This run uses the ASAP7 PDK with modified .lib files. The gates' delay, capacitance and power values were changed, so the results differ from those of the original ASAP7. The other PDK files (.lef, .gds, wire RC) are unchanged.

==> config.mk <==
export PLATFORM = asap7
export DESIGN_NAME = tictactoe_nxn_scan_flat
export DESIGN_NICKNAME = d
export VERILOG_FILES = /design/src/rtl/tictactoe_nxn_scan_if.sv /design/src/rtl/tictactoe_nxn_scan.sv /design/src/flat_wrapper.sv
export SDC_FILE = /design/constraint.sdc
export NUM_CORES = 1
export LEC_CHECK = 0
export BC_NLDM_LIB_FILES = /design/modified/asap7sc7p5t_AO_RVT_FF_nldm_211120.lib /design/modified/asap7sc7p5t_INVBUF_RVT_FF_nldm_220122.lib /design/modified/asap7sc7p5t_OA_RVT_FF_nldm_211120.lib /design/modified/asap7sc7p5t_SIMPLE_RVT_FF_nldm_211120.lib /design/modified/asap7sc7p5t_SEQ_RVT_FF_nldm_220123.lib
export BUFFER_PORTS_ARGS = -buffer_cell BUFx2_ASAP7_75t_R
export CAP_MARGIN = 15
export CELL_PAD_IN_SITES_DETAIL_PLACEMENT = 0
export CELL_PAD_IN_SITES_GLOBAL_PLACEMENT = 1
export CORE_MARGIN = 1
export CORE_UTILIZATION = 40
export CORNER = BC
export DETAILED_ROUTE_END_ITERATION = 10
export GPL_TIMING_DRIVEN = 0
export PLACE_DENSITY = 0.68
export SLEW_MARGIN = 20
export SYNTH_ARGS = -nofsm -noshare
export SYNTH_HDL_FRONTEND = slang
export SYNTH_SLANG_ARGS = --single-unit
==> constraint.sdc <==
# times in ps, capacitances in fF
create_clock -name clk -period 700 [get_ports clk]
set_clock_uncertainty 15 [all_clocks]
set_input_delay 35 -clock clk [delete_from_list [all_inputs] [get_ports clk]]
set_output_delay 35 -clock clk [all_outputs]
set_load 1 [all_outputs]
==> src/rtl/tictactoe_nxn_scan_if.sv <==
// Player-side bundle for the N x N tic-tac-toe controller: move inputs, status and LED outputs.
// Latency: none; plain wires between the player panel and the controller.
// Backpressure: none; the controller ignores buttons while busy, so the panel simply re-presses.
interface tictactoe_nxn_scan_if #(
  parameter int N = 3
);
  localparam int CELLS = N * N;
  localparam int MCW   = $clog2(CELLS + 1);

  logic [CELLS-1:0] sel_pos;
  logic             buttonX;
  logic             buttonO;
  logic             turnX;
  logic             turnO;
  logic             busy;
  logic [CELLS-1:0] occ_square;
  logic [CELLS-1:0] occ_player;
  logic [CELLS-1:0] occ_pos;
  logic [MCW-1:0]   move_count;
  logic [7:0]       game_st_ascii;

  // Player panel / testbench side
  modport master (
    output sel_pos, buttonX, buttonO,
    input  turnX, turnO, busy, occ_square, occ_player, occ_pos, move_count, game_st_ascii
  );

  // Game controller side
  modport slave (
    input  sel_pos, buttonX, buttonO,
    output turnX, turnO, busy, occ_square, occ_player, occ_pos, move_count, game_st_ascii
  );
endinterface

==> src/rtl/tictactoe_nxn_scan.sv <==
// N x N, K-in-a-row tic-tac-toe controller with a sequential one-anchor-per-cycle win scanner.
// Latency: move check 1 cycle, win scan 1..N*N cycles; board/status outputs are registered.
// Backpressure: buttons are ignored while busy (CHKV/SCAN) and in terminal states.
module tictactoe_nxn_scan #(
  parameter int N         = 3,
  parameter int K         = 3,
  parameter int FLASH_DIV = 12500000
) (
  input logic             clk,
  input logic             reset,
  tictactoe_nxn_scan_if.slave bus
);

  localparam int CELLS = N * N;
  localparam int MCW   = $clog2(CELLS + 1);
  localparam int IW    = $clog2(CELLS);
  localparam int FCW   = (FLASH_DIV > 1) ? $clog2(FLASH_DIV) : 1;

  localparam logic [7:0] ASC_N = 8'h6E;
  localparam logic [7:0] ASC_E = 8'h45;
  localparam logic [7:0] ASC_X = 8'h58;
  localparam logic [7:0] ASC_O = 8'h4F;
  localparam logic [7:0] ASC_C = 8'h43;

  // Out-of-range board geometry is rejected at elaboration
  if (N < 3 || N > 8 || K < 3 || K > N || FLASH_DIV < 1) begin : g_param_check
    $error("tictactoe_nxn_scan: illegal parameters N=%0d K=%0d FLASH_DIV=%0d", N, K, FLASH_DIV);
  end

  typedef enum logic [3:0] {
    START, TURN_X, ERR_X, CHKV_X, SCAN_X, WIN_X,
    TURN_O, ERR_O, CHKV_O, SCAN_O, WIN_O, CATS
  } state_t;

  state_t           state, state_d;
  logic [7:0]       ascii, ascii_d;
  logic [CELLS-1:0] occ_square, occ_square_d;
  logic [CELLS-1:0] occ_player, occ_player_d;
  logic [CELLS-1:0] win_mask, win_mask_d;
  logic [MCW-1:0]   move_count, move_count_d;
  logic [IW-1:0]    scan_idx, scan_idx_d;
  logic [FCW-1:0]   flash_cnt;
  logic [1:0]       phase;

  logic [CELLS-1:0] own;
  logic [CELLS-1:0] x_tiles;
  logic [CELLS-1:0] o_tiles;
  logic             sel_ok;
  logic             scan_last;
  logic             hit;
  logic [CELLS-1:0] hit_mask;

  // K cells starting at anchor, stepping by step; caller guarantees all are on the board
  function automatic logic [CELLS-1:0] run_mask(input int anchor, input int step);
    logic [CELLS-1:0] m;
    m = '0;
    for (int k = 0; k < K; k++) begin
      m = m | (CELLS'(1) << (anchor + k * step));
    end
    return m;
  endfunction

  assign x_tiles   = occ_square & occ_player;
  assign o_tiles   = occ_square & ~occ_player;
  assign own       = (state == SCAN_X) ? x_tiles : o_tiles;
  assign sel_ok    = $onehot(bus.sel_pos) && ((bus.sel_pos & occ_square) == '0);
  assign scan_last = (scan_idx == IW'(CELLS - 1));

  // Test the current anchor in +col, +row, +row+col, +row-col order; first hit wins
  always_comb begin
    int               anchor;
    int               r;
    int               c;
    logic             col_ok;
    logic             row_ok;
    logic             back_ok;
    logic [CELLS-1:0] m;
    anchor   = int'(scan_idx);
    r        = anchor / N;
    c        = anchor % N;
    col_ok   = (c + K - 1) <= (N - 1);
    row_ok   = (r + K - 1) <= (N - 1);
    back_ok  = (c - (K - 1)) >= 0;
    hit      = 1'b0;
    hit_mask = '0;
    m        = '0;
    if (col_ok) begin
      m = run_mask(anchor, 1);
      if ((own & m) == m) begin
        hit      = 1'b1;
        hit_mask = m;
      end
    end
    if (!hit && row_ok) begin
      m = run_mask(anchor, N);
      if ((own & m) == m) begin
        hit      = 1'b1;
        hit_mask = m;
      end
    end
    if (!hit && row_ok && col_ok) begin
      m = run_mask(anchor, N + 1);
      if ((own & m) == m) begin
        hit      = 1'b1;
        hit_mask = m;
      end
    end
    if (!hit && row_ok && back_ok) begin
      m = run_mask(anchor, N - 1);
      if ((own & m) == m) begin
        hit      = 1'b1;
        hit_mask = m;
      end
    end
  end

  // Game FSM: turn handling, move validation, board update and scan sequencing
  always_comb begin
    state_d      = state;
    ascii_d      = ascii;
    occ_square_d = occ_square;
    occ_player_d = occ_player;
    win_mask_d   = win_mask;
    move_count_d = move_count;
    scan_idx_d   = scan_idx;
    case (state)
      START: state_d = TURN_X;
      TURN_X: begin
        if (bus.buttonO) begin
          state_d = ERR_X;
          ascii_d = ASC_E;
        end else if (bus.buttonX) begin
          state_d = CHKV_X;
        end
      end
      ERR_X: begin
        if (bus.buttonX) begin
          state_d = CHKV_X;
          ascii_d = ASC_N;
        end
      end
      TURN_O: begin
        if (bus.buttonX) begin
          state_d = ERR_O;
          ascii_d = ASC_E;
        end else if (bus.buttonO) begin
          state_d = CHKV_O;
        end
      end
      ERR_O: begin
        if (bus.buttonO) begin
          state_d = CHKV_O;
          ascii_d = ASC_N;
        end
      end
      CHKV_X, CHKV_O: begin
        if (sel_ok) begin
          occ_square_d = occ_square | bus.sel_pos;
          if (state == CHKV_X) occ_player_d = occ_player | bus.sel_pos;
          move_count_d = move_count + 1'b1;
          scan_idx_d   = '0;
          state_d      = (state == CHKV_X) ? SCAN_X : SCAN_O;
        end else begin
          state_d = (state == CHKV_X) ? ERR_X : ERR_O;
          ascii_d = ASC_E;
        end
      end
      SCAN_X, SCAN_O: begin
        if (hit) begin
          win_mask_d = hit_mask;
          state_d    = (state == SCAN_X) ? WIN_X : WIN_O;
          ascii_d    = (state == SCAN_X) ? ASC_X : ASC_O;
        end else if (!scan_last) begin
          scan_idx_d = scan_idx + 1'b1;
        end else if (move_count == MCW'(CELLS)) begin
          state_d = CATS;
          ascii_d = ASC_C;
        end else begin
          state_d = (state == SCAN_X) ? TURN_O : TURN_X;
          ascii_d = ASC_N;
        end
      end
      WIN_X, WIN_O, CATS: ;
      default: state_d = START;
    endcase
  end

  // Game state registers
  always_ff @(posedge clk or posedge reset) begin
    if (reset) begin
      state      <= START;
      ascii      <= ASC_N;
      occ_square <= '0;
      occ_player <= '0;
      win_mask   <= '0;
      move_count <= '0;
      scan_idx   <= '0;
    end else begin
      state      <= state_d;
      ascii      <= ascii_d;
      occ_square <= occ_square_d;
      occ_player <= occ_player_d;
      win_mask   <= win_mask_d;
      move_count <= move_count_d;
      scan_idx   <= scan_idx_d;
    end
  end

  // Flash divider: phase[0] is the fast O blink, phase[1] the slow win blink
  always_ff @(posedge clk or posedge reset) begin
    if (reset) begin
      flash_cnt <= '0;
      phase     <= '0;
    end else if (flash_cnt == FCW'(FLASH_DIV - 1)) begin
      flash_cnt <= '0;
      phase     <= phase + 2'd1;
    end else begin
      flash_cnt <= flash_cnt + 1'b1;
    end
  end

  assign bus.turnX         = (state == TURN_X) || (state == ERR_X);
  assign bus.turnO         = (state == TURN_O) || (state == ERR_O);
  assign bus.busy          = (state == CHKV_X) || (state == SCAN_X) ||
                             (state == CHKV_O) || (state == SCAN_O);
  assign bus.occ_square    = occ_square;
  assign bus.occ_player    = occ_player;
  assign bus.move_count    = move_count;
  assign bus.game_st_ascii = ascii;
  assign bus.occ_pos       = (win_mask & {CELLS{phase[1]}}) |
                             (~win_mask & (x_tiles | (o_tiles & {CELLS{phase[0]}})));

endmodule
==> src/flat_wrapper.sv <==
// flat-port wrapper written by rule: the top's interface ports become plain ports
module tictactoe_nxn_scan_flat 
#(
  parameter int N         = 3,
  parameter int K         = 3,
  parameter int FLASH_DIV = 12500000
)
  (clk, reset, bus_sel_pos, bus_buttonX, bus_buttonO, bus_turnX, bus_turnO, bus_busy, bus_occ_square, bus_occ_player, bus_occ_pos, bus_move_count, bus_game_st_ascii);
  tictactoe_nxn_scan_if #(.N(N)) bus_i ();
  input logic clk;
  input logic reset;
  input wire logic [$bits(bus_i.sel_pos)-1:0] bus_sel_pos;
  input wire logic [$bits(bus_i.buttonX)-1:0] bus_buttonX;
  input wire logic [$bits(bus_i.buttonO)-1:0] bus_buttonO;
  output wire logic [$bits(bus_i.turnX)-1:0] bus_turnX;
  output wire logic [$bits(bus_i.turnO)-1:0] bus_turnO;
  output wire logic [$bits(bus_i.busy)-1:0] bus_busy;
  output wire logic [$bits(bus_i.occ_square)-1:0] bus_occ_square;
  output wire logic [$bits(bus_i.occ_player)-1:0] bus_occ_player;
  output wire logic [$bits(bus_i.occ_pos)-1:0] bus_occ_pos;
  output wire logic [$bits(bus_i.move_count)-1:0] bus_move_count;
  output wire logic [$bits(bus_i.game_st_ascii)-1:0] bus_game_st_ascii;
  assign bus_i.sel_pos = bus_sel_pos;
  assign bus_i.buttonX = bus_buttonX;
  assign bus_i.buttonO = bus_buttonO;
  assign bus_turnX = bus_i.turnX;
  assign bus_turnO = bus_i.turnO;
  assign bus_busy = bus_i.busy;
  assign bus_occ_square = bus_i.occ_square;
  assign bus_occ_player = bus_i.occ_player;
  assign bus_occ_pos = bus_i.occ_pos;
  assign bus_move_count = bus_i.move_count;
  assign bus_game_st_ascii = bus_i.game_st_ascii;
  tictactoe_nxn_scan #(.N(N), .K(K), .FLASH_DIV(FLASH_DIV)) u_core (.clk(clk), .reset(reset), .bus(bus_i));
endmodule
==> asap7_excerpts/config.mk <==
# Excerpt of asap7/config.mk
# The design's config.mk overrides what is set with ?=.
export DONT_USE_CELLS          = *x1p*_ASAP7* *xp*_ASAP7*
export DONT_USE_CELLS          += SDF* ICG*
export MIN_ROUTING_LAYER       ?= M2
export MIN_CLK_ROUTING_LAYER   ?= M4
export MAX_ROUTING_LAYER       ?= M7
==> asap7_excerpts/tech.lef <==
# Excerpt of asap7/lef/asap7_tech_1x_201209.lef
LAYER M2
  TYPE ROUTING ;
  DIRECTION HORIZONTAL ;
  WIDTH 0.018 ;
  PITCH 0.045 0.036 ;
END M2
LAYER M3
  TYPE ROUTING ;
  DIRECTION VERTICAL ;
  PITCH 0.036 ;
  WIDTH 0.018 ;
END M3
LAYER M4
  TYPE ROUTING ;
  DIRECTION HORIZONTAL ;
  PITCH 0.048 ;
  WIDTH 0.024 ;
END M4
LAYER M5
  TYPE ROUTING ;
  DIRECTION VERTICAL ;
  PITCH 0.048 ;
  WIDTH 0.024 ;
END M5
LAYER M6
  TYPE ROUTING ;
  DIRECTION HORIZONTAL ;
  PITCH 0.064 ;
  WIDTH 0.032 ;
END M6
LAYER M7
  TYPE ROUTING ;
  DIRECTION VERTICAL ;
  PITCH 0.064 ;
  WIDTH 0.032 ;
  TYPE ROUTING ;
  DIRECTION VERTICAL ;
END M7
# Excerpt of asap7/lef/asap7sc7p5t_28_R_1x_220121a.lef
SITE asap7sc7p5t
  CLASS CORE ;
  SIZE 0.054 BY 0.270 ;
END asap7sc7p5t
==> asap7_excerpts/setRC.tcl <==
# Excerpt of asap7/setRC.tcl
# kohm/um and fF/um, for estimates until the routed wires are extracted.
set_layer_rc -layer M2 -resistance 4.62311E-02 -capacitance 1.84542E-01
set_layer_rc -layer M3 -resistance 3.63251E-02 -capacitance 1.53955E-01
set_layer_rc -layer M4 -resistance 2.03083E-02 -capacitance 1.89434E-01
set_layer_rc -layer M5 -resistance 1.93005E-02 -capacitance 1.71593E-01
set_layer_rc -layer M6 -resistance 1.18619E-02 -capacitance 1.76146E-01
set_layer_rc -layer M7 -resistance 1.25311E-02 -capacitance 1.47030E-01
set_wire_rc -signal -resistance 3.23151E-02 -capacitance 1.73323E-01
set_wire_rc -clock -resistance 5.13971E-02 -capacitance 1.44549E-01
==> asap7_excerpts/modified/cells.lib <==
/* modified .lib: these are not the original PDK's values */
/* An excerpt, not the whole library; the values are the modified ones that the flow read. Cells:
   for some kinds of gate, the type with the most instances after synthesis of run 1. Some cells of
   the worst setup path after synthesis of run 1 are included. Delay tables are given for some arcs
   of that path, cut to the rows and columns near its slews and loads. The other tables are samples,
   cut to their first index points. Units and nominal conditions, the same in each file, are given
   once. Other cells, attributes and tables are omitted. */
/* /design/modified/asap7sc7p5t_AO_RVT_FF_nldm_211120.lib (modified) */
library (asap7sc7p5t_AO_RVT_FF_nldm_211120) {
  delay_model : table_lookup;
  capacitive_load_unit (1,ff);
  leakage_power_unit : "1pW";
  time_unit : "1ps";
  voltage_unit : "1V";
  nom_voltage : 0.77;
  lu_table_template (delay_template_7x7_x1) {
    variable_1 : input_net_transition;
    variable_2 : total_output_net_capacitance;
  }
  power_lut_template (power_template_7x7_x1) {
    variable_1 : input_transition_time;
    variable_2 : total_output_net_capacitance;
  }
  cell (AO21x1_ASAP7_75t_R) {
    area : 0.08748;
    leakage_power () {
      value : 52.4897;
    }
    pin (Y) {
      direction : output;
      function : "(A1 * A2) + (B)";
      max_capacitance : 46.08;
      timing () {
        related_pin : "A1";
        timing_sense : positive_unate;
        timing_type : combinational;
        cell_rise (delay_template_7x7_x1) {
          index_1 ("5, 10");
          index_2 ("0.72, 1.44, 2.88");
          values ( \
            "19.1966, 22.7379, 29.0811", \
            "20.5635, 24.1106, 30.4453" \
          );
        }
      }
      internal_power () {
        related_pin : "B";
        when : "(!A1 * !A2)";
        rise_power (power_template_7x7_x1) {
          index_1 ("5, 10, 20");
          index_2 ("0.72, 1.44");
          values ( \
            "0.195564, 0.204764", \
            "0.186174, 0.193744", \
            "0.180676, 0.187538" \
          );
        }
      }
    }
    pin (A1) {
      direction : input;
      capacitance : 0.644808;
    }
    pin (A2) {
      direction : input;
      capacitance : 0.65954;
    }
    pin (B) {
      direction : input;
      capacitance : 0.659842;
    }
  }
}
/* /design/modified/asap7sc7p5t_INVBUF_RVT_FF_nldm_220122.lib (modified) */
library (asap7sc7p5t_INVBUF_RVT_FF_nldm_211120) {
  lu_table_template (delay_template_7x7_x1) {
    variable_1 : input_net_transition;
    variable_2 : total_output_net_capacitance;
  }
  cell (BUFx2_ASAP7_75t_R) {
    area : 0.0729;
    leakage_power () {
      value : 58.2757;
    }
    pin (Y) {
      direction : output;
      function : "A";
      max_capacitance : 92.16;
    }
    pin (A) {
      direction : input;
      capacitance : 0.525108;
    }
  }
  cell (BUFx6f_ASAP7_75t_R) {
    area : 0.1458;
    pin (Y) {
      direction : output;
      function : "A";
      max_capacitance : 184.32;
      timing () {
        related_pin : "A";
        timing_sense : positive_unate;
        timing_type : combinational;
        cell_fall (delay_template_7x7_x1) {
          index_1 ("5, 10, 20, 40");
          index_2 ("2.88, 5.76");
          values ( \
            "18.776, 21.4017", \
            "21.5178, 24.1244", \
            "26.4694, 29.1164", \
            "33.5761, 36.3699" \
          );
        }
      }
    }
    pin (A) {
      direction : input;
      capacitance : 1.21318;
    }
  }
  cell (INVx1_ASAP7_75t_R) {
    area : 0.04374;
    leakage_power () {
      value : 21.5267;
    }
    pin (Y) {
      direction : output;
      function : "!A";
      max_capacitance : 46.08;
      timing () {
        related_pin : "A";
        timing_sense : negative_unate;
        timing_type : combinational;
        cell_rise (delay_template_7x7_x1) {
          index_1 ("5, 10, 20");
          index_2 ("0.72, 1.44, 2.88");
          values ( \
            "8.28838, 11.4399, 17.6111", \
            "10.647, 14.1236, 20.267", \
            "13.985, 18.6029, 25.8796" \
          );
        }
      }
    }
    pin (A) {
      direction : input;
      capacitance : 0.711065;
    }
  }
}
/* /design/modified/asap7sc7p5t_OA_RVT_FF_nldm_211120.lib (modified) */
library (asap7sc7p5t_OA_RVT_FF_nldm_211120) {
  lu_table_template (delay_template_7x7_x1) {
    variable_1 : input_net_transition;
    variable_2 : total_output_net_capacitance;
  }
  cell (OA21x2_ASAP7_75t_R) {
    area : 0.10206;
    leakage_power () {
      value : 53.2769;
    }
    pin (Y) {
      direction : output;
      function : "(A1 * B) + (A2 * B)";
      max_capacitance : 92.16;
      timing () {
        related_pin : "A1";
        timing_sense : positive_unate;
        timing_type : combinational;
        cell_rise (delay_template_7x7_x1) {
          index_1 ("5, 10, 20");
          index_2 ("1.44, 2.88, 5.76");
          values ( \
            "14.8333, 17.2333, 21.3443", \
            "16.2193, 18.6199, 22.7277", \
            "18.8767, 21.2526, 25.352" \
          );
        }
      }
    }
    pin (A1) {
      direction : input;
      capacitance : 0.828598;
    }
    pin (A2) {
      direction : input;
      capacitance : 0.868977;
    }
    pin (B) {
      direction : input;
      capacitance : 0.85267;
    }
  }
}
/* /design/modified/asap7sc7p5t_SIMPLE_RVT_FF_nldm_211120.lib (modified) */
library (asap7sc7p5t_SIMPLE_RVT_FF_nldm_250407) {
  lu_table_template (delay_template_7x7) {
    variable_1 : input_net_transition;
    variable_2 : total_output_net_capacitance;
  }
  power_lut_template (power_template_7x7) {
    variable_1 : input_transition_time;
    variable_2 : total_output_net_capacitance;
  }
  cell (AND2x2_ASAP7_75t_R) {
    area : 0.08748;
    cell_leakage_power : 70.3699;
    leakage_power () {
      value : 70.3699;
    }
    pin (Y) {
      direction : output;
      function : "(A * B)";
      max_capacitance : 92.16;
      timing () {
        related_pin : "A";
        timing_sense : positive_unate;
        timing_type : combinational;
        cell_rise (delay_template_7x7) {
          index_1 ("5, 10, 20");
          index_2 ("1.44, 2.88");
          values ( \
            "24.3353, 28.5022", \
            "25.9596, 30.1225", \
            "28.8584, 33.0435" \
          );
        }
      }
    }
    pin (A) {
      direction : input;
      capacitance : 0.74084;
    }
    pin (B) {
      direction : input;
      capacitance : 0.755884;
    }
  }
  cell (NAND2x1_ASAP7_75t_R) {
    area : 0.08748;
    cell_leakage_power : 35.0509;
    leakage_power () {
      value : 35.0509;
    }
    pin (Y) {
      direction : output;
      function : "(!A) + (!B)";
      max_capacitance : 46.08;
      timing () {
        related_pin : "A";
        timing_sense : negative_unate;
        timing_type : combinational;
        cell_rise (delay_template_7x7) {
          index_1 ("5, 10, 20");
          index_2 ("0.72, 1.44, 2.88");
          values ( \
            "12.7957, 16.0994, 22.5213", \
            "15.5001, 18.8235, 25.2892", \
            "20.2856, 24.24, 30.9606" \
          );
        }
      }
      internal_power () {
        related_pin : "B";
        rise_power (power_template_7x7) {
          index_1 ("5, 10");
          index_2 ("0.72, 1.44, 2.88");
          values ( \
            "0.279711, 0.305815, 0.329699", \
            "0.255113, 0.277761, 0.304103" \
          );
        }
      }
    }
    pin (A) {
      direction : input;
      capacitance : 1.00345;
    }
    pin (B) {
      direction : input;
      capacitance : 1.00491;
    }
  }
  cell (NOR2x1_ASAP7_75t_R) {
    area : 0.08748;
    cell_leakage_power : 37.157;
    leakage_power () {
      value : 37.157;
    }
    pin (Y) {
      direction : output;
      function : "(!A * !B)";
      max_capacitance : 46.08;
      timing () {
        related_pin : "A";
        timing_sense : negative_unate;
        timing_type : combinational;
        cell_rise (delay_template_7x7) {
          index_1 ("5, 10, 20");
          index_2 ("0.72, 1.44");
          values ( \
            "8.92376, 11.4083", \
            "10.5267, 13.0905", \
            "12.5917, 15.6485" \
          );
        }
      }
    }
    pin (A) {
      direction : input;
      capacitance : 1.06765;
    }
    pin (B) {
      direction : input;
      capacitance : 1.08211;
    }
  }
  cell (OR2x6_ASAP7_75t_R) {
    area : 0.17496;
    pin (Y) {
      direction : output;
      function : "(A) + (B)";
      max_capacitance : 184.32;
      timing () {
        related_pin : "B";
        timing_sense : positive_unate;
        timing_type : combinational;
        cell_fall (delay_template_7x7) {
          index_1 ("20, 40");
          index_2 ("2.88, 5.76");
          values ( \
            "30.8914, 33.7306", \
            "36.2935, 39.2144" \
          );
        }
      }
    }
    pin (A) {
      direction : input;
      capacitance : 1.13522;
    }
    pin (B) {
      direction : input;
      capacitance : 1.13037;
    }
  }
  cell (OR3x1_ASAP7_75t_R) {
    area : 0.08748;
    cell_leakage_power : 49.5086;
    leakage_power () {
      value : 49.5086;
    }
    pin (Y) {
      direction : output;
      function : "(A) + (B) + (C)";
      max_capacitance : 46.08;
    }
    pin (A) {
      direction : input;
      capacitance : 0.666769;
    }
    pin (B) {
      direction : input;
      capacitance : 0.625451;
    }
    pin (C) {
      direction : input;
      capacitance : 0.659193;
    }
  }
  cell (OR3x2_ASAP7_75t_R) {
    area : 0.10206;
    pin (Y) {
      direction : output;
      function : "(A) + (B) + (C)";
      max_capacitance : 92.16;
      timing () {
        related_pin : "C";
        timing_sense : positive_unate;
        timing_type : combinational;
        cell_fall (delay_template_7x7) {
          index_1 ("40, 80");
          index_2 ("2.88, 5.76");
          values ( \
            "46.466, 53.2181", \
            "53.0945, 60.0216" \
          );
        }
      }
    }
    pin (A) {
      direction : input;
      capacitance : 0.667662;
    }
    pin (B) {
      direction : input;
      capacitance : 0.625397;
    }
    pin (C) {
      direction : input;
      capacitance : 0.656276;
    }
  }
  cell (OR5x1_ASAP7_75t_R) {
    area : 0.11664;
    pin (Y) {
      direction : output;
      function : "(A) + (B) + (C) + (D) + (E)";
      max_capacitance : 46.08;
      timing () {
        related_pin : "E";
        timing_sense : positive_unate;
        timing_type : combinational;
        cell_fall (delay_template_7x7) {
          index_1 ("10, 20");
          index_2 ("2.88, 5.76");
          values ( \
            "57.3498, 69.327", \
            "59.3939, 71.3532" \
          );
        }
      }
    }
    pin (A) {
      direction : input;
      capacitance : 0.578687;
    }
    pin (B) {
      direction : input;
      capacitance : 0.532928;
    }
    pin (C) {
      direction : input;
      capacitance : 0.530883;
    }
    pin (D) {
      direction : input;
      capacitance : 0.531298;
    }
    pin (E) {
      direction : input;
      capacitance : 0.572882;
    }
  }
  cell (TIEHIx1_ASAP7_75t_R) {
    area : 0.04374;
    cell_leakage_power : 0.648635;
    leakage_power () {
      value : 0.648635;
    }
    pin (H) {
      direction : output;
      function : "1";
    }
  }
  cell (XOR2x2_ASAP7_75t_R) {
    area : 0.16038;
    cell_leakage_power : 110.404;
    leakage_power () {
      value : 110.404;
    }
    pin (Y) {
      direction : output;
      function : "(A * !B) + (!A * B)";
      max_capacitance : 92.16;
      timing () {
        related_pin : "B";
        timing_sense : non_unate;
        timing_type : combinational;
        cell_rise (delay_template_7x7) {
          index_1 ("20, 40");
          index_2 ("1.44, 2.88");
          values ( \
            "41.6779, 45.5343", \
            "48.1882, 52.0274" \
          );
        }
      }
    }
    pin (A) {
      direction : input;
      capacitance : 1.29457;
    }
    pin (B) {
      direction : input;
      capacitance : 1.40626;
    }
  }
}
/* /design/modified/asap7sc7p5t_SEQ_RVT_FF_nldm_220123.lib (modified) */
library (asap7sc7p5t_SEQ_RVT_FF_nldm_220123) {
  lu_table_template (delay_template_7x7) {
    variable_1 : input_net_transition;
    variable_2 : total_output_net_capacitance;
  }
  power_lut_template (passive_power_template_7x1) {
    variable_1 : input_transition_time;
  }
  cell (DFFASRHQNx1_ASAP7_75t_R) {
    area : 0.37908;
    leakage_power () {
      value : 116.309;
    }
    pin (QN) {
      direction : output;
      function : "IQN";
      max_capacitance : 46.08;
      timing () {
        related_pin : "CLK";
        timing_sense : non_unate;
        timing_type : rising_edge;
        cell_fall (delay_template_7x7) {
          index_1 ("5, 10");
          index_2 ("2.88, 5.76");
          values ( \
            "62.1863, 74.9986", \
            "64.2317, 77.0401" \
          );
        }
      }
    }
    pin (CLK) {
      direction : input;
      capacitance : 0.669192;
      internal_power () {
        when : "(!D * !RESETN * !SETN * !QN)";
        rise_power (passive_power_template_7x1) {
          index_1 ("5, 10");
          values ( \
            "0.40809, 0.402185" \
          );
        }
      }
    }
    pin (D) {
      direction : input;
      capacitance : 0.829161;
    }
    pin (RESETN) {
      direction : input;
      capacitance : 1.06787;
    }
    pin (SETN) {
      direction : input;
      capacitance : 1.54873;
    }
    ff (IQN,IQNN) {
      clear : "!SETN";
      clocked_on : "CLK";
      next_state : "!D";
      preset : "!RESETN";
    }
  }
}
The following results are with the modified .lib, not the original.
After elaboration in Yosys (flattened, before gate mapping)
Index checks and enable logic that the tools add are counted.

Logic and storage cells: 169. Bits in registers: 73.

Shift-type cells: 7. Bitwise gates (word level): 25. Divide/modulo/power cells: 2. Magnitude comparators: 3. $add $sub $neg: 23. Equality and inequality tests: 28. Reductions and logical operators: 27. Muxes and demuxes: 45.

Operators with widths (count): 1-bit by 32-bit << shifter with 9-bit output (first input constant) (6); 9-bit bitwise OR (12); 9-bit bitwise AND (10); 9-bit two-way mux (9); 32-bit by 3-bit adder with 32-bit output (second input constant) (2); 32-bit by 3-bit <= comparator with 1-bit output (second input constant) (2); 32-bit by 2-bit subtractor with 32-bit output (second input constant) (2); 8-bit two-way mux (7); 4-bit two-way mux (13); 8-bit one-hot mux with 6 select lines (1); 9-bit equality test (4); 5-bit by 3-bit divider with 32-bit output (second input constant) (1); 32-bit by 1-bit >= comparator with 1-bit output (second input constant) (1); 5-bit by 3-bit remainder unit with 32-bit output (second input constant) (1); 4-bit one-hot mux with 8 select lines (1); 32-bit by 3-bit subtractor with 32-bit output (second input constant) (1); 24-bit by 1-bit adder with 24-bit output (second input constant) (1); 24-bit equality test (second input constant) (1); 4-bit equality test (second input constant) (6); 24-bit two-way mux (1); 9-bit inverter (2); 4-bit by 3-bit equality test with 1-bit output (second input constant) (4); 2-bit != test (second input constant) (7); 4-bit adder (3); other kinds (32) (62).

Logic depth before layout (Yosys ltp)
Gate-level depths: netlist of run 1.

Depth in word-level cells: 21. Depth in mapped cells: 12. Gate-level depth less buffers: 9.

Worst setup path after synthesis of run 1
Ideal clock, no wire load.

Path kind: reg-to-reg. Start point: reg u_core.flash_cnt[0]. End point: reg u_core.flash_cnt[22]. Path buffers: 1. Data required time: 665.0 ps. Cell stages (with the launch flop): 10. Arrival: 470.7 ps. Slack: 194.2 ps. Library setup time: 20.0 ps. Cell sequence: DFFASRHQNx1 > OR5x1 > OR4x1 > OR2x6 > OR4x1 > OR2x2 > BUFx6f > OR5x1 > OR3x2 > XOR2x2.

Longest elaborated chain between the ends: 2. Elaborated cells on any way between the ends: 3.

RTL lines: from (decl) (RTL line tictactoe_nxn_scan.sv:42) `logic [FCW-1:0] flash_cnt;`; from (signal assigned) (RTL line tictactoe_nxn_scan.sv:218) `flash_cnt <= flash_cnt + 1'b1;`; 24-bit by 1-bit adder with 24-bit output / 24-bit equality test (equally long branches) (RTL line tictactoe_nxn_scan.sv:218, tictactoe_nxn_scan.sv:214); 24-bit two-way mux * (RTL line tictactoe_nxn_scan.sv:214) `end else if (flash_cnt == FCW'(FLASH_DIV - 1)) begin`.

Mark *: on every way between the ends. The rest lies on a longest branch, timed or not. A chain may end at the register's enable or synchronous reset.

Worst setup path in the final report of run 1
Start point: reg u_core.state[0]. End point: reg u_core.win_mask[1].

Longest elaborated chain between the ends: 18. Elaborated cells on any way between the ends: 37.

RTL lines: from (decl) (RTL line tictactoe_nxn_scan.sv:35) `state_t state, state_d;`; from (signal assigned) (RTL line tictactoe_nxn_scan.sv:199) `state <= state_d;`; 4-bit by 3-bit equality test with 1-bit output (RTL line tictactoe_nxn_scan.sv:65, tictactoe_nxn_scan.sv:126); 9-bit two-way mux (RTL line tictactoe_nxn_scan.sv:65) `assign own = (state == SCAN_X) ? x_tiles : o_tiles;`; 9-bit bitwise AND (RTL line tictactoe_nxn_scan.sv:89) `if ((own & m) == m) begin`; 9-bit equality test (RTL line tictactoe_nxn_scan.sv:89); 1-bit two-way mux (RTL line tictactoe_nxn_scan.sv:89); 1-bit two-way mux (RTL line tictactoe_nxn_scan.sv:87) `if (col_ok) begin`; 1-bit zero test (RTL line tictactoe_nxn_scan.sv:94) `if (!hit && row_ok) begin`; 1-bit logical AND (RTL line tictactoe_nxn_scan.sv:94); 1-bit two-way mux (RTL line tictactoe_nxn_scan.sv:94); 1-bit zero test (RTL line tictactoe_nxn_scan.sv:101) `if (!hit && row_ok && col_ok) begin`; 1-bit logical AND (2 in a row) (RTL line tictactoe_nxn_scan.sv:101); 1-bit two-way mux (RTL line tictactoe_nxn_scan.sv:101); 1-bit zero test (RTL line tictactoe_nxn_scan.sv:108) `if (!hit && row_ok && back_ok) begin`; 1-bit logical AND (2 in a row) (RTL line tictactoe_nxn_scan.sv:108); 1-bit two-way mux (RTL line tictactoe_nxn_scan.sv:108); 2-bit AND reduction (no line); to (signal assigned) (RTL line tictactoe_nxn_scan.sv:203) `win_mask <= win_mask_d;`; to (decl) (RTL line tictactoe_nxn_scan.sv:39) `logic [CELLS-1:0] win_mask, win_mask_d;`.

Parallel ways exist; a longest one is shown, timed or not.

Cells and area after synthesis of run 1, for the excerpt's cell types
Instances and area: DFFASRHQNx1 (count 71, area of all instances 26.915 sq um); AO21x1 (count 51, area of all instances 4.461 sq um); INVx1 (count 48, area of all instances 2.100 sq um); NAND2x1 (count 37, area of all instances 3.237 sq um); AND2x2 (count 32, area of all instances 2.799 sq um); OA21x2 (count 27, area of all instances 2.756 sq um); OR3x1 (count 25, area of all instances 2.187 sq um); BUFx2 (count 24, area of all instances 1.750 sq um); NOR2x1 (count 23, area of all instances 2.012 sq um); XOR2x2 (count 17, area of all instances 2.726 sq um); OR5x1 (count 11, area of all instances 1.283 sq um); OR2x6 (count 1, area of all instances 0.175 sq um); BUFx6f (count 1, area of all instances 0.146 sq um); OR3x2 (count 1, area of all instances 0.102 sq um); TIEHIx1 (count 1, area of all instances 0.044 sq um); types not in the excerpt (32) (count 168, area of all instances 19.625 sq um); all cells (count 538, area of all instances 72.317 sq um).

Worst setup path after synthesis of run 1, arc by arc
Ideal clock, no wire load.

Path kind: reg-to-reg. Launch clock arrival: 0.0 ps.

Arc by arc: DFFASRHQNx1 (timing arc CLK -> QN, edges rise -> fall, slew at the input 0.0 ps, load 5.00 fF, arc delay 69.6 ps); OR5x1 (timing arc A -> Y, edges fall -> fall, slew at the input 49.1 ps, load 3.52 fF, arc delay 63.9 ps); OR4x1 (timing arc D -> Y, edges fall -> fall, slew at the input 36.8 ps, load 2.53 fF, arc delay 51.2 ps); OR2x6 (timing arc B -> Y, edges fall -> fall, slew at the input 27.6 ps, load 4.80 fF, arc delay 34.9 ps); OR4x1 (timing arc D -> Y, edges fall -> fall, slew at the input 15.0 ps, load 1.59 fF, arc delay 42.8 ps); OR2x2 (timing arc B -> Y, edges fall -> fall, slew at the input 20.9 ps, load 1.21 fF, arc delay 29.0 ps); BUFx6f (timing arc A -> Y, edges fall -> fall, slew at the input 11.2 ps, load 5.51 fF, arc delay 24.5 ps); OR5x1 (timing arc E -> Y, edges fall -> fall, slew at the input 13.1 ps, load 4.29 fF, arc delay 63.8 ps); OR3x2 (timing arc C -> Y, edges fall -> fall, slew at the input 42.0 ps, load 4.03 fF, arc delay 49.5 ps); XOR2x2 (timing arc B -> Y, edges fall -> rise, slew at the input 24.6 ps, load 0.83 fF, arc delay 41.5 ps).

Arrival: 470.7 ps. Data required time: 665.0 ps. Slack: 194.2 ps.

The following results are with the modified .lib, not the original.
==> results.json, run 1 <==
{
  "status": "finished clean",
  "yosysMostFrequentCell": "DFFASRHQNx1",
  "placedCellCount": 762,
  "initial_utilization_pct": 40.8,
  "drive_gt1_share_pct": 34.4,
  "gp_congestion": 0.572,
  "endpoint_kind": "flip-flop",
  "slew_headroom_pct": 67.2,
  "m4_length_um": 140,
  "grt.total_usage_pct": 9.07,
  "dpl_cell_area_um2": 83.1,
  "hold_violations": 0,
  "ys_seq_elements": 71,
  "rsz0062_at_grt": "false",
  "swShare_pct": 37.7,
  "die_area_um2": 239,
  "grt_overflow": 0,
  "grt_max_degree": 21,
  "fin_nets": 709,
  "period_minus_slack_ps": 565,
  "syn2layout_area_growth_pct": 19.5,
  "grt_pass1_wl_um": 2760,
  "period_share_pct": 80.7,
  "place_ws_ps": 150,
  "max_freq_mhz": 1770,
  "register_area_um2": 26.9,
  "htreeDepth": 3,
  "setup_viol": 0,
  "crit_start": "u_core.state[0]$_DFFE_PP0P_",
  "antenna_cells": 0,
  "portBuffers": 52,
  "yosysSeqAreaShare_pct": 37.2,
  "crit_chain": "NAND2x1, OR3x1, AOI221x1, AOI211x1, AND3x1, AOI211x1, AO21x1, BUFx3, NAND2x1, OA21x2",
  "arrival_ps": 616,
  "p_int_w": 0.000654,
  "cp_max_fo": 10,
  "drc": 0,
  "final_util_pct": 48.8,
  "worstReg2RegStart": "u_core.state[0]$_DFFE_PP0P_",
  "final_area_um2": 86.4,
  "die_h_um": 15.4,
  "drt_wl_total_um": 1760,
  "worst_slack_ps": 135,
  "hold_path_class": "input port to async pin",
  "drt_iter0_drc": 108,
  "seqPwrFrac_pct": 20.8,
  "crit_family": "compound AO/OA/AOI/OAI gates",
  "cts_setup_buffers": 0,
  "num_rows": 49,
  "multi_input_area_um2": 40.4,
  "async_reset_ff_share_pct": 100,
  "hpwlAfterDp_um": 1370,
  "switching_power_w": 0.000396,
  "clkSinkCount": 71,
  "vias": 5690,
  "yosysWarnings": 1,
  "power.share.clock_pct": 15.2,
  "cts_buffer_depth": 2,
  "p_leak_nw": 30.5,
  "tritoncts": "done",
  "ios": 55,
  "tightest_slew_ps": 105,
  "yosys.area.top_type_share_pct": 37.2,
  "synth_cell_types": 47,
  "path_clk_slew_ps": 37,
  "ys.flop_type": "DFFASRHQNx1",
  "worst_path_max_delay_cell": "DFFASRHQNx1",
  "ant_nets": 0,
  "grt_pass1_vias": 5173,
  "worstSetupPathType": "flip-flop to flip-flop",
  "max_stage_delay_ps": 77,
  "clk_latency_ps": 84,
  "cap_violations": 0,
  "die_x_um": 15.4,
  "root_buffer": "BUFx4",
  "crit_buf_inv": 1,
  "irDropWorstVdd_uv": 3280,
  "cp.required_ps": 751,
  "yosys-top-cells-area": "DFFASRHQNx1 37%, AO21x1 6.2%, NAND2x1 4.5%, AND2x2 3.9%, OA21x2 3.8%",
  "syn_area_um2": 72.3,
  "core-area_um2": 177,
  "numCtsBuffers": 9,
  "fillers": 1003,
  "fin_cells": 799,
  "firstDrtPassIters": 4,
  "fin_tns_setup_ps": 0,
  "drt-m2-wl_um": 742,
  "power_density_nw_per_um2": 12200,
  "vias_per_cell": 7.12,
  "synth.avg_cell_area_um2": 0.134,
  "synth_common_cells": "71 x DFFASRHQNx1, 51 x AO21x1, 48 x INVx1",
  "yosys.area.top_type": "DFFASRHQNx1",
  "startpoint_type": "flip-flop",
  "dr_wl_m3_um": 836,
  "report.final.slew_viol_count": 0,
  "routedWlPerCell_um": 2.20,
  "netlist_instances": 538,
  "power_frac_comb_pct": 64.0
}
==> final timing paths <==
kind	to	slack (ps)	depth (start not counted)
hold reg to reg	u_core.bus.game_st_ascii[5]$_DFFE_PP1P_	42	1
min in group clk	u_core.bus.occ_player[8]$_DFFE_PP0P_	8	4
hold / removal	u_core.phase[1]$_DFFE_PP0P_	8	5
max in group asynchronous	u_core.bus.game_st_ascii[1]$_DFFE_PP1P_	567	6
setup / recovery	u_core.win_mask[1]$_DFFE_PP0P_	135	10
setup reg to reg	u_core.win_mask[1]$_DFFE_PP0P_	135	10
==> state kept, by name, summed over array words and instances (netlist names) <==
name                      cells
u_core.flash_cnt             24
u_core.bus.occ_player         9
u_core.bus.occ_square         9
u_core.win_mask               9
u_core.bus.game_st_ascii      6
u_core.bus.move_count         4
u_core.scan_idx               4
u_core.state                  4
u_core.phase                  2
==> through the flow <==
stage / power [W] / hold slack, ps
global route: 0.00108 / 2.93
finish: 0.00105 / 8.17
detailed placement: 0.000890 / 42.2
floorplan: 0.000790 / 28.3
CTS: 0.00105 / 4.96
global placement: 0.000885 / 42.9
==> cells in the final DEF (no fill, tap or decap), drive strengths merged, types with 6 or more instances in the layout <==
| cell | netlist | routed |
|---|---|---|
| OR4 | 13 | 13 |
| OA21 | 27 | 27 |
| AND3 | 29 | 29 |
| AO32 | 7 | 7 |
| AND2 | 32 | 32 |
| OR5 | 11 | 11 |
| NOR2 | 23 | 23 |
| INV | 51 | 56 |
| AND5 | 6 | 6 |
| AOI21 | 20 | 20 |
| OR3 | 26 | 26 |
| AO21 | 53 | 53 |
| AND4 | 8 | 8 |
| TIEHI | 1 | 72 |
| NAND2 | 38 | 38 |
| BUF | 32 | 118 |
| XNOR2 | 6 | 6 |
| DFFASRHQN | 71 | 71 |
| OR2 | 10 | 10 |
| XOR2 | 17 | 17 |
| OAI21 | 15 | 15 |
| OA211 | 8 | 8 |
==> logic make-up after synthesis <==
kind of cell,Yosys count,share of synthesized area [%]
AOI/OAI and AO/OA,159,24.8
xor gates and xnor gates,23,5.10
other,2,0.121
DFF,71,37.2
and+or+nand+nor,200,25.9
buffers and inverters,83,6.81
==> worst reg2reg max path, delay by kind of cell (launching register included) <==
kind,cells,stage delay [ps]
AO/OA/AOI/OAI,5,209
AND/OR/NAND/NOR,4,201
flip-flops,1,77
buffers and inverters,1,46
==> power groups by stage <==
stage	combinational, W	sequential (W)	clock [W]
2_1_floorplan	0.000570	0.000221	0
3_3_place_gp	0.000660	0.000225	0
3_5_place_dp	0.000666	0.000224	0
4_1_cts	0.000672	0.000219	0.000162
5_1_grt	0.000694	0.000221	0.000167
6_report	0.000673	0.000219	0.000159
==> per-layer routing <==
layer	track usage (%)	up-vias	share of wire [%]
M1	-	2147	-
M2	21.9	3238	42
M7	0	-	0
M5	2.36	0	2.0
M4	2.85	34	8.0
M3	17.3	271	48
M6	0	0	0
==> final cells by class <==
cell class                      instances  area share (%)
Clock inverter                          6           0.928
Multi-Input combinational cell        382            46.7
Timing Repair Buffer                   76            7.27
Sequential cell                        71            31.1
Tap cell                               98            3.31
Tie cell                               73            3.69
Inverter                               51            2.70
Clock buffer                           10            1.20
Buffer                                 32            3.04
==> repair_timing <==
item,in CTS,in global routing
resized for setup,0,0
hold buffers,21,0
endpoints found under the hold margin,43,0
Note: power is estimated with default switching activity, not from simulation.
==> run 2: changes to the inputs <==
==> constraint.sdc (replaced) <==
# times in ps, capacitances in fF
create_clock -name clk -period 535 [get_ports clk]
set_clock_uncertainty 15 [all_clocks]
set_input_delay 26.75 -clock clk [delete_from_list [all_inputs] [get_ports clk]]
set_output_delay 26.75 -clock clk [all_outputs]
set_load 1 [all_outputs]
The following results are with the modified .lib, not the original.
==> results.json, run 2 (same netlist as run 1, synthesis figures left out) <==
{
  "worst_path_max_delay_cell": "DFFASRHQNx1",
  "ios": 55,
  "drt_wl_total_um": 1780,
  "crit_buf_inv": 1,
  "grt_pass1_wl_um": 2780,
  "grt.total_usage_pct": 9.12,
  "startpoint_type": "flip-flop",
  "layout.cells.most_common": "BUFx2",
  "root_buffer": "BUFx4",
  "arrival_ps": 576,
  "fillers": 1004,
  "firstDrtPassIters": 3,
  "hpwlAfterDp_um": 1370,
  "num_rows": 49,
  "crit_family": "simple AND/OR/NAND/NOR gates",
  "rsz0062_at_grt": "false",
  "top_register": "u_core.flash_cnt",
  "irDropWorstVdd_uv": 4320,
  "drt_iter0_drc": 140,
  "grt_max_degree": 21,
  "grt_pass1_vias": 5234,
  "vias_per_cell": 7.05,
  "syn2layout_area_growth_pct": 21.7,
  "numCtsBuffers": 9,
  "cts_buffer_depth": 2,
  "largest_reg_flops": 24,
  "power_density_nw_per_um2": 15900,
  "period_share_pct": 97.5,
  "die_h_um": 15.4,
  "report.final.slew_viol_count": 0,
  "power.share.clock_pct": 14.9,
  "worstSetupPathType": "flip-flop to flip-flop",
  "multi_input_area_um2": 40.7,
  "power_frac_comb_pct": 64.7,
  "max_freq_mhz": 1920,
  "hold_violations": 0,
  "initial_utilization_pct": 40.8,
  "portBuffers": 52,
  "routedWlPerCell_um": 2.19,
  "fin_nets": 723,
  "dpl_cell_area_um2": 83.1,
  "endpoint_kind": "flip-flop",
  "ant_nets": 0,
  "drc": 0,
  "finalPower_w": 0.00140,
  "antenna_cells": 0,
  "final_area_um2": 88.0,
  "die_area_um2": 239,
  "clkSinkCount": 71,
  "p_int_w": 0.000875,
  "swShare_pct": 37.5,
  "period_minus_slack_ps": 521,
  "tritoncts": "done",
  "cp.required_ps": 589,
  "max_stage_delay_ps": 68,
  "vias": 5733,
  "htreeDepth": 3,
  "grt_overflow": 0,
  "seqPwrFrac_pct": 20.4,
  "switching_power_w": 0.000525,
  "setup_viol": 0,
  "final_cell_mix": "99 x BUFx2, 72 x TIEHIx1, 71 x DFFASRHQNx1, 50 x AO21x1, 45 x INVx1",
  "status": "finished clean",
  "tightest_slew_ps": 89.3,
  "slew_headroom_pct": 72.1,
  "register_area_um2": 26.9,
  "cap_violations": 0,
  "core-area_um2": 177,
  "crit_chain": "OR5x1, OR4x1, OR2x6, OR4x1, OR2x2, BUFx6f, OR5x1, OR3x2, XOR2x2",
  "hold_path_class": "input port to flip-flop",
  "cp_max_fo": 6,
  "p_leak_nw": 31.8,
  "gp_congestion": 0.572,
  "die_x_um": 15.4,
  "path_clk_slew_ps": 36,
  "clk_latency_ps": 84,
  "drive_gt1_share_pct": 36.4
}
## run 2: cell count changes in the layout (fill, tap and decap cells not counted), moves of 2 or more
cell,change
BUFx2,+2
BUFx3,+12
INVx1,-2
INVx2,+2
## run 2: final timing paths
| path | startpoint | end | cells after the start | slack (ps) |
|---|---|---|---|---|
| max | u_core.flash_cnt[4]$_DFF_PP0_ | u_core.flash_cnt[22]$_DFF_PP0_ | 9 | 14 |
| min reg2reg | u_core.bus.game_st_ascii[5]$_DFFE_PP1P_ | u_core.bus.game_st_ascii[5]$_DFFE_PP1P_ | 1 | 42 |
| min in group asynchronous | reset | u_core.phase[1]$_DFFE_PP0P_ | 6 | 20 |
| min | bus_sel_pos[4] | u_core.bus.occ_square[4]$_DFFE_PP0P_ | 4 | 4 |
| max in group asynchronous | reset | u_core.bus.game_st_ascii[1]$_DFFE_PP1P_ | 7 | 388 |
| max reg2reg | u_core.flash_cnt[4]$_DFF_PP0_ | u_core.flash_cnt[22]$_DFF_PP0_ | 9 | 14 |
## run 2: area by class of cell
class / instances / share of cell area (%)
Buffer: 32 / 3.03
Clock buffer: 10 / 1.18
Clock inverter: 6 / 0.911
Inverter: 51 / 2.68
Multi-Input combinational cell: 382 / 46.2
Sequential cell: 71 / 30.6
Tap cell: 98 / 3.25
Tie cell: 73 / 3.63
Timing Repair Buffer: 90 / 8.48
## run 2: worst min-delay path, stage by stage
cell	delay [ps]
BUFx2	17
BUFx2	27
BUFx2	28
AO21x1	26
## run 2: power by group through the flow
stage,combinational (W),clock (W),sequential (W)
6_report,0.000906,0.000208,0.000286
4_1_cts,0.000895,0.000212,0.000287
3_5_place_dp,0.000872,0,0.000293
5_1_grt,0.000935,0.000219,0.000289
2_1_floorplan,0.000746,0,0.000289
3_3_place_gp,0.000864,0,0.000295
## run 2: per-layer routing
metal | track usage (%) | wire, um | vias to the layer above
M2 | 21.9 | 748 | 3267
M1 | - | - | 2175
M3 | 17.4 | 850 | 253
M7 | 0 | 0 | -
M5 | 2.54 | 40 | 0
M4 | 2.84 | 138 | 38
M6 | 0 | 0 | 0
## run 2: what timing repair did
item                                    CTS  global route
cloned                                    0             0
pin swaps                                 3             2
hold endpoints to repair                 69             0
hold buffers                             24             0
setup buffers                             6             5
resized for setup                         6             2
endpoints found under the setup margin   11             8
## run 2: stage by stage
step | setup WS, ps | instances | hold WS (ps) | TNS [ps] | util, %
finish | 13.6 | 813 | 4.18 | 0 | 49.7
global route | 2.40 | 813 | 0.0278 | 0 | 49.7
CTS | 2.25 | 808 | 0.718 | 0 | 49.3
detailed placement | -14.6 | 762 | 34.0 | -73.9 | 46.9
global placement | -56.2 | 759 | 42.9 | -265 | 46.3
floorplan | 29.2 | 609 | 20.1 | 0 | -
==> run 3: changes to the inputs <==
--- a/config.mk
+++ b/config.mk
@@ -6,7 +6,7 @@
 export NUM_CORES = 1
 export LEC_CHECK = 0
 export BC_NLDM_LIB_FILES = /design/modified/asap7sc7p5t_AO_RVT_FF_nldm_211120.lib /design/modified/asap7sc7p5t_INVBUF_RVT_FF_nldm_220122.lib /design/modified/asap7sc7p5t_OA_RVT_FF_nldm_211120.lib /design/modified/asap7sc7p5t_SIMPLE_RVT_FF_nldm_211120.lib /design/modified/asap7sc7p5t_SEQ_RVT_FF_nldm_220123.lib
-export BUFFER_PORTS_ARGS = -buffer_cell BUFx2_ASAP7_75t_R
+export BUFFER_PORTS_ARGS = -buffer_cell BUFx3_ASAP7_75t_R
 export CAP_MARGIN = 15
 export CELL_PAD_IN_SITES_DETAIL_PLACEMENT = 0
 export CELL_PAD_IN_SITES_GLOBAL_PLACEMENT = 1
The following results are with the modified .lib, not the original.
==> results.json, run 3 (same netlist as run 1, synthesis figures left out) <==
{
  "status": "finished clean",
  "syn2layout_area_growth_pct": 24.1,
  "irDropWorstVdd_uv": 3580,
  "period_share_pct": 97.5,
  "grt.total_usage_pct": 9.30,
  "drive_gt1_share_pct": 37.8,
  "grt_pass1_vias": 5461,
  "clk_latency_ps": 84,
  "drc": 0,
  "cp.required_ps": 589,
  "die_area_um2": 239,
  "setup_viol": 0,
  "antenna_cells": 0,
  "max_freq_mhz": 1920,
  "drt_iter0_drc": 112,
  "clkSinkCount": 71,
  "cap_violations": 0,
  "hold_path_class": "input port to flip-flop",
  "rsz0062_at_grt": "false",
  "initial_utilization_pct": 40.8,
  "fin_nets": 739,
  "cp_max_fo": 6,
  "final_cell_mix": "72 x TIEHIx1, 71 x DFFASRHQNx1, 66 x BUFx3, 63 x BUFx2, 50 x AO21x1",
  "hp-start": "bus_buttonO",
  "largest_reg_flops": 24,
  "rrSetupSlack_ps": 13,
  "firstDrtPassIters": 4,
  "startpoint_type": "flip-flop",
  "crit_chain": "OR5x1, OR4x1, OR2x6, OR4x1, OR2x2, BUFx6f, OR5x1, OR3x2, XOR2x2",
  "die_x_um": 15.4,
  "path_clk_slew_ps": 36,
  "core-area_um2": 177,
  "grt_pass1_wl_um": 2840,
  "power_density_nw_per_um2": 16000,
  "layout.cells.most_common": "TIEHIx1",
  "die_h_um": 15.4,
  "fillers": 991,
  "grt_max_degree": 25,
  "p_leak_nw": 33.4,
  "max_stage_delay_ps": 75,
  "gp_congestion": 0.585,
  "fin_tns_setup_ps": 0,
  "drt_wl_total_um": 1810,
  "arrival_ps": 576,
  "endpoint_kind": "flip-flop",
  "final_area_um2": 89.8,
  "worstReg2RegStart": "u_core.flash_cnt[1]$_DFF_PP0_",
  "period_minus_slack_ps": 522,
  "vias": 5867,
  "tritoncts": "done",
  "portBuffers": 52,
  "crit_start": "u_core.flash_cnt[1]$_DFF_PP0_",
  "cts_buffer_depth": 2,
  "htreeDepth": 3,
  "slew_headroom_pct": 72.7,
  "finalPower_w": 0.00143,
  "reg2reg_to": "u_core.flash_cnt[22]$_DFF_PP0_",
  "hpwlAfterDp_um": 1360,
  "num_rows": 49,
  "multi_input_area_um2": 40.6,
  "tightest_slew_ps": 87.3,
  "ios": 55,
  "reg2reg_depth": 9,
  "numCtsBuffers": 9,
  "worstSetupEndpoint": "u_core.flash_cnt[22]$_DFF_PP0_",
  "register_area_um2": 26.9,
  "ant_nets": 0,
  "report.final.slew_viol_count": 0,
  "dpl_cell_area_um2": 83.8,
  "grt_overflow": 0,
  "worstSetupPathType": "flip-flop to flip-flop",
  "hold_violations": 0,
  "top_register": "u_core.flash_cnt",
  "routedWlPerCell_um": 2.19,
  "root_buffer": "BUFx4",
  "worst_path_max_delay_cell": "DFFASRHQNx1",
  "vias_per_cell": 7.08
}
[run 3: cell types whose count changed in the layout (fill, tap and decap cells not counted), sizes merged]
cell | previous run | this run
BUF | 132 | 148
CKINVDC | 1 | 0
INV | 56 | 57
[run 3: repair_timing]
| action | 4_1_cts | 5_1_grt |
|---|---|---|
| pin swaps | 3 | 2 |
| cloned | 0 | 0 |
| hold buffers | 40 | 0 |
| setup buffers | 5 | 6 |
| gates resized for setup | 5 | 2 |
| hold endpoints to repair | 69 | 0 |
| endpoints found under the setup margin | 10 | 7 |
[run 3: where the power goes]
part           switching [W]  internal (W)  leakage [nW]
Clock              0.0000999      0.000109         0.869
Sequential         0.0000362      0.000250          4.61
Combinational       0.000392      0.000546          28.0
[run 3: worst max-delay path: cells and delay by family, from the launching register on]
kind | cells | cell delay, ps
xor+xnor | 1 | 43
flops | 1 | 75
buf+inv | 1 | 25
simple gates | 7 | 346
[run 3: area by class of cell]
type / count / area share (%)
Sequential cell: 71 / 30.0
Timing Repair Buffer: 106 / 10.5
Tie cell: 73 / 3.56
Buffer: 32 / 2.97
Clock buffer: 10 / 1.15
Inverter: 51 / 2.63
Multi-Input combinational cell: 382 / 45.3
Tap cell: 98 / 3.18
Clock inverter: 6 / 0.715
[run 3: layer usage]
metal | wire length, um | global-route usage [%] | vias to the layer above
M1 | - | - | 2207
M2 | 758 | 22.6 | 3326
M3 | 877 | 18.2 | 302
M4 | 143 | 2.20 | 32
M5 | 34 | 2.27 | 0
M6 | 0 | 0 | 0
M7 | 0 | 0 | -
[run 3: stage by stage]
stage | worst slack, ps | utilization, % | hold WS [ps] | std cells
6_report | 13.3 | 50.7 | 12.2 | 829
5_1_grt | 2.09 | 50.7 | 7.89 | 829
4_1_cts | 3.43 | 50.2 | 7.33 | 823
3_5_place_dp | -13.6 | 47.3 | 27.1 | 762
3_3_place_gp | -51.5 | 46.7 | 42.9 | 759
2_1_floorplan | 29.2 | - | 20.1 | 609
[run 3: worst min-delay path by stage]
stage / cells past startpoint / endpoint
floorplan: 1 / u_core.bus.occ_player[1]$_DFFE_PP0P_
global placement: 1 / u_core.bus.game_st_ascii[5]$_DFFE_PP1P_
detailed placement: 2 / u_core.flash_cnt[11]$_DFF_PP0_
CTS: 5 / u_core.state[0]$_DFFE_PP0P_
global route: 5 / u_core.state[0]$_DFFE_PP0P_
finish: 5 / u_core.state[1]$_DFFE_PP0P_
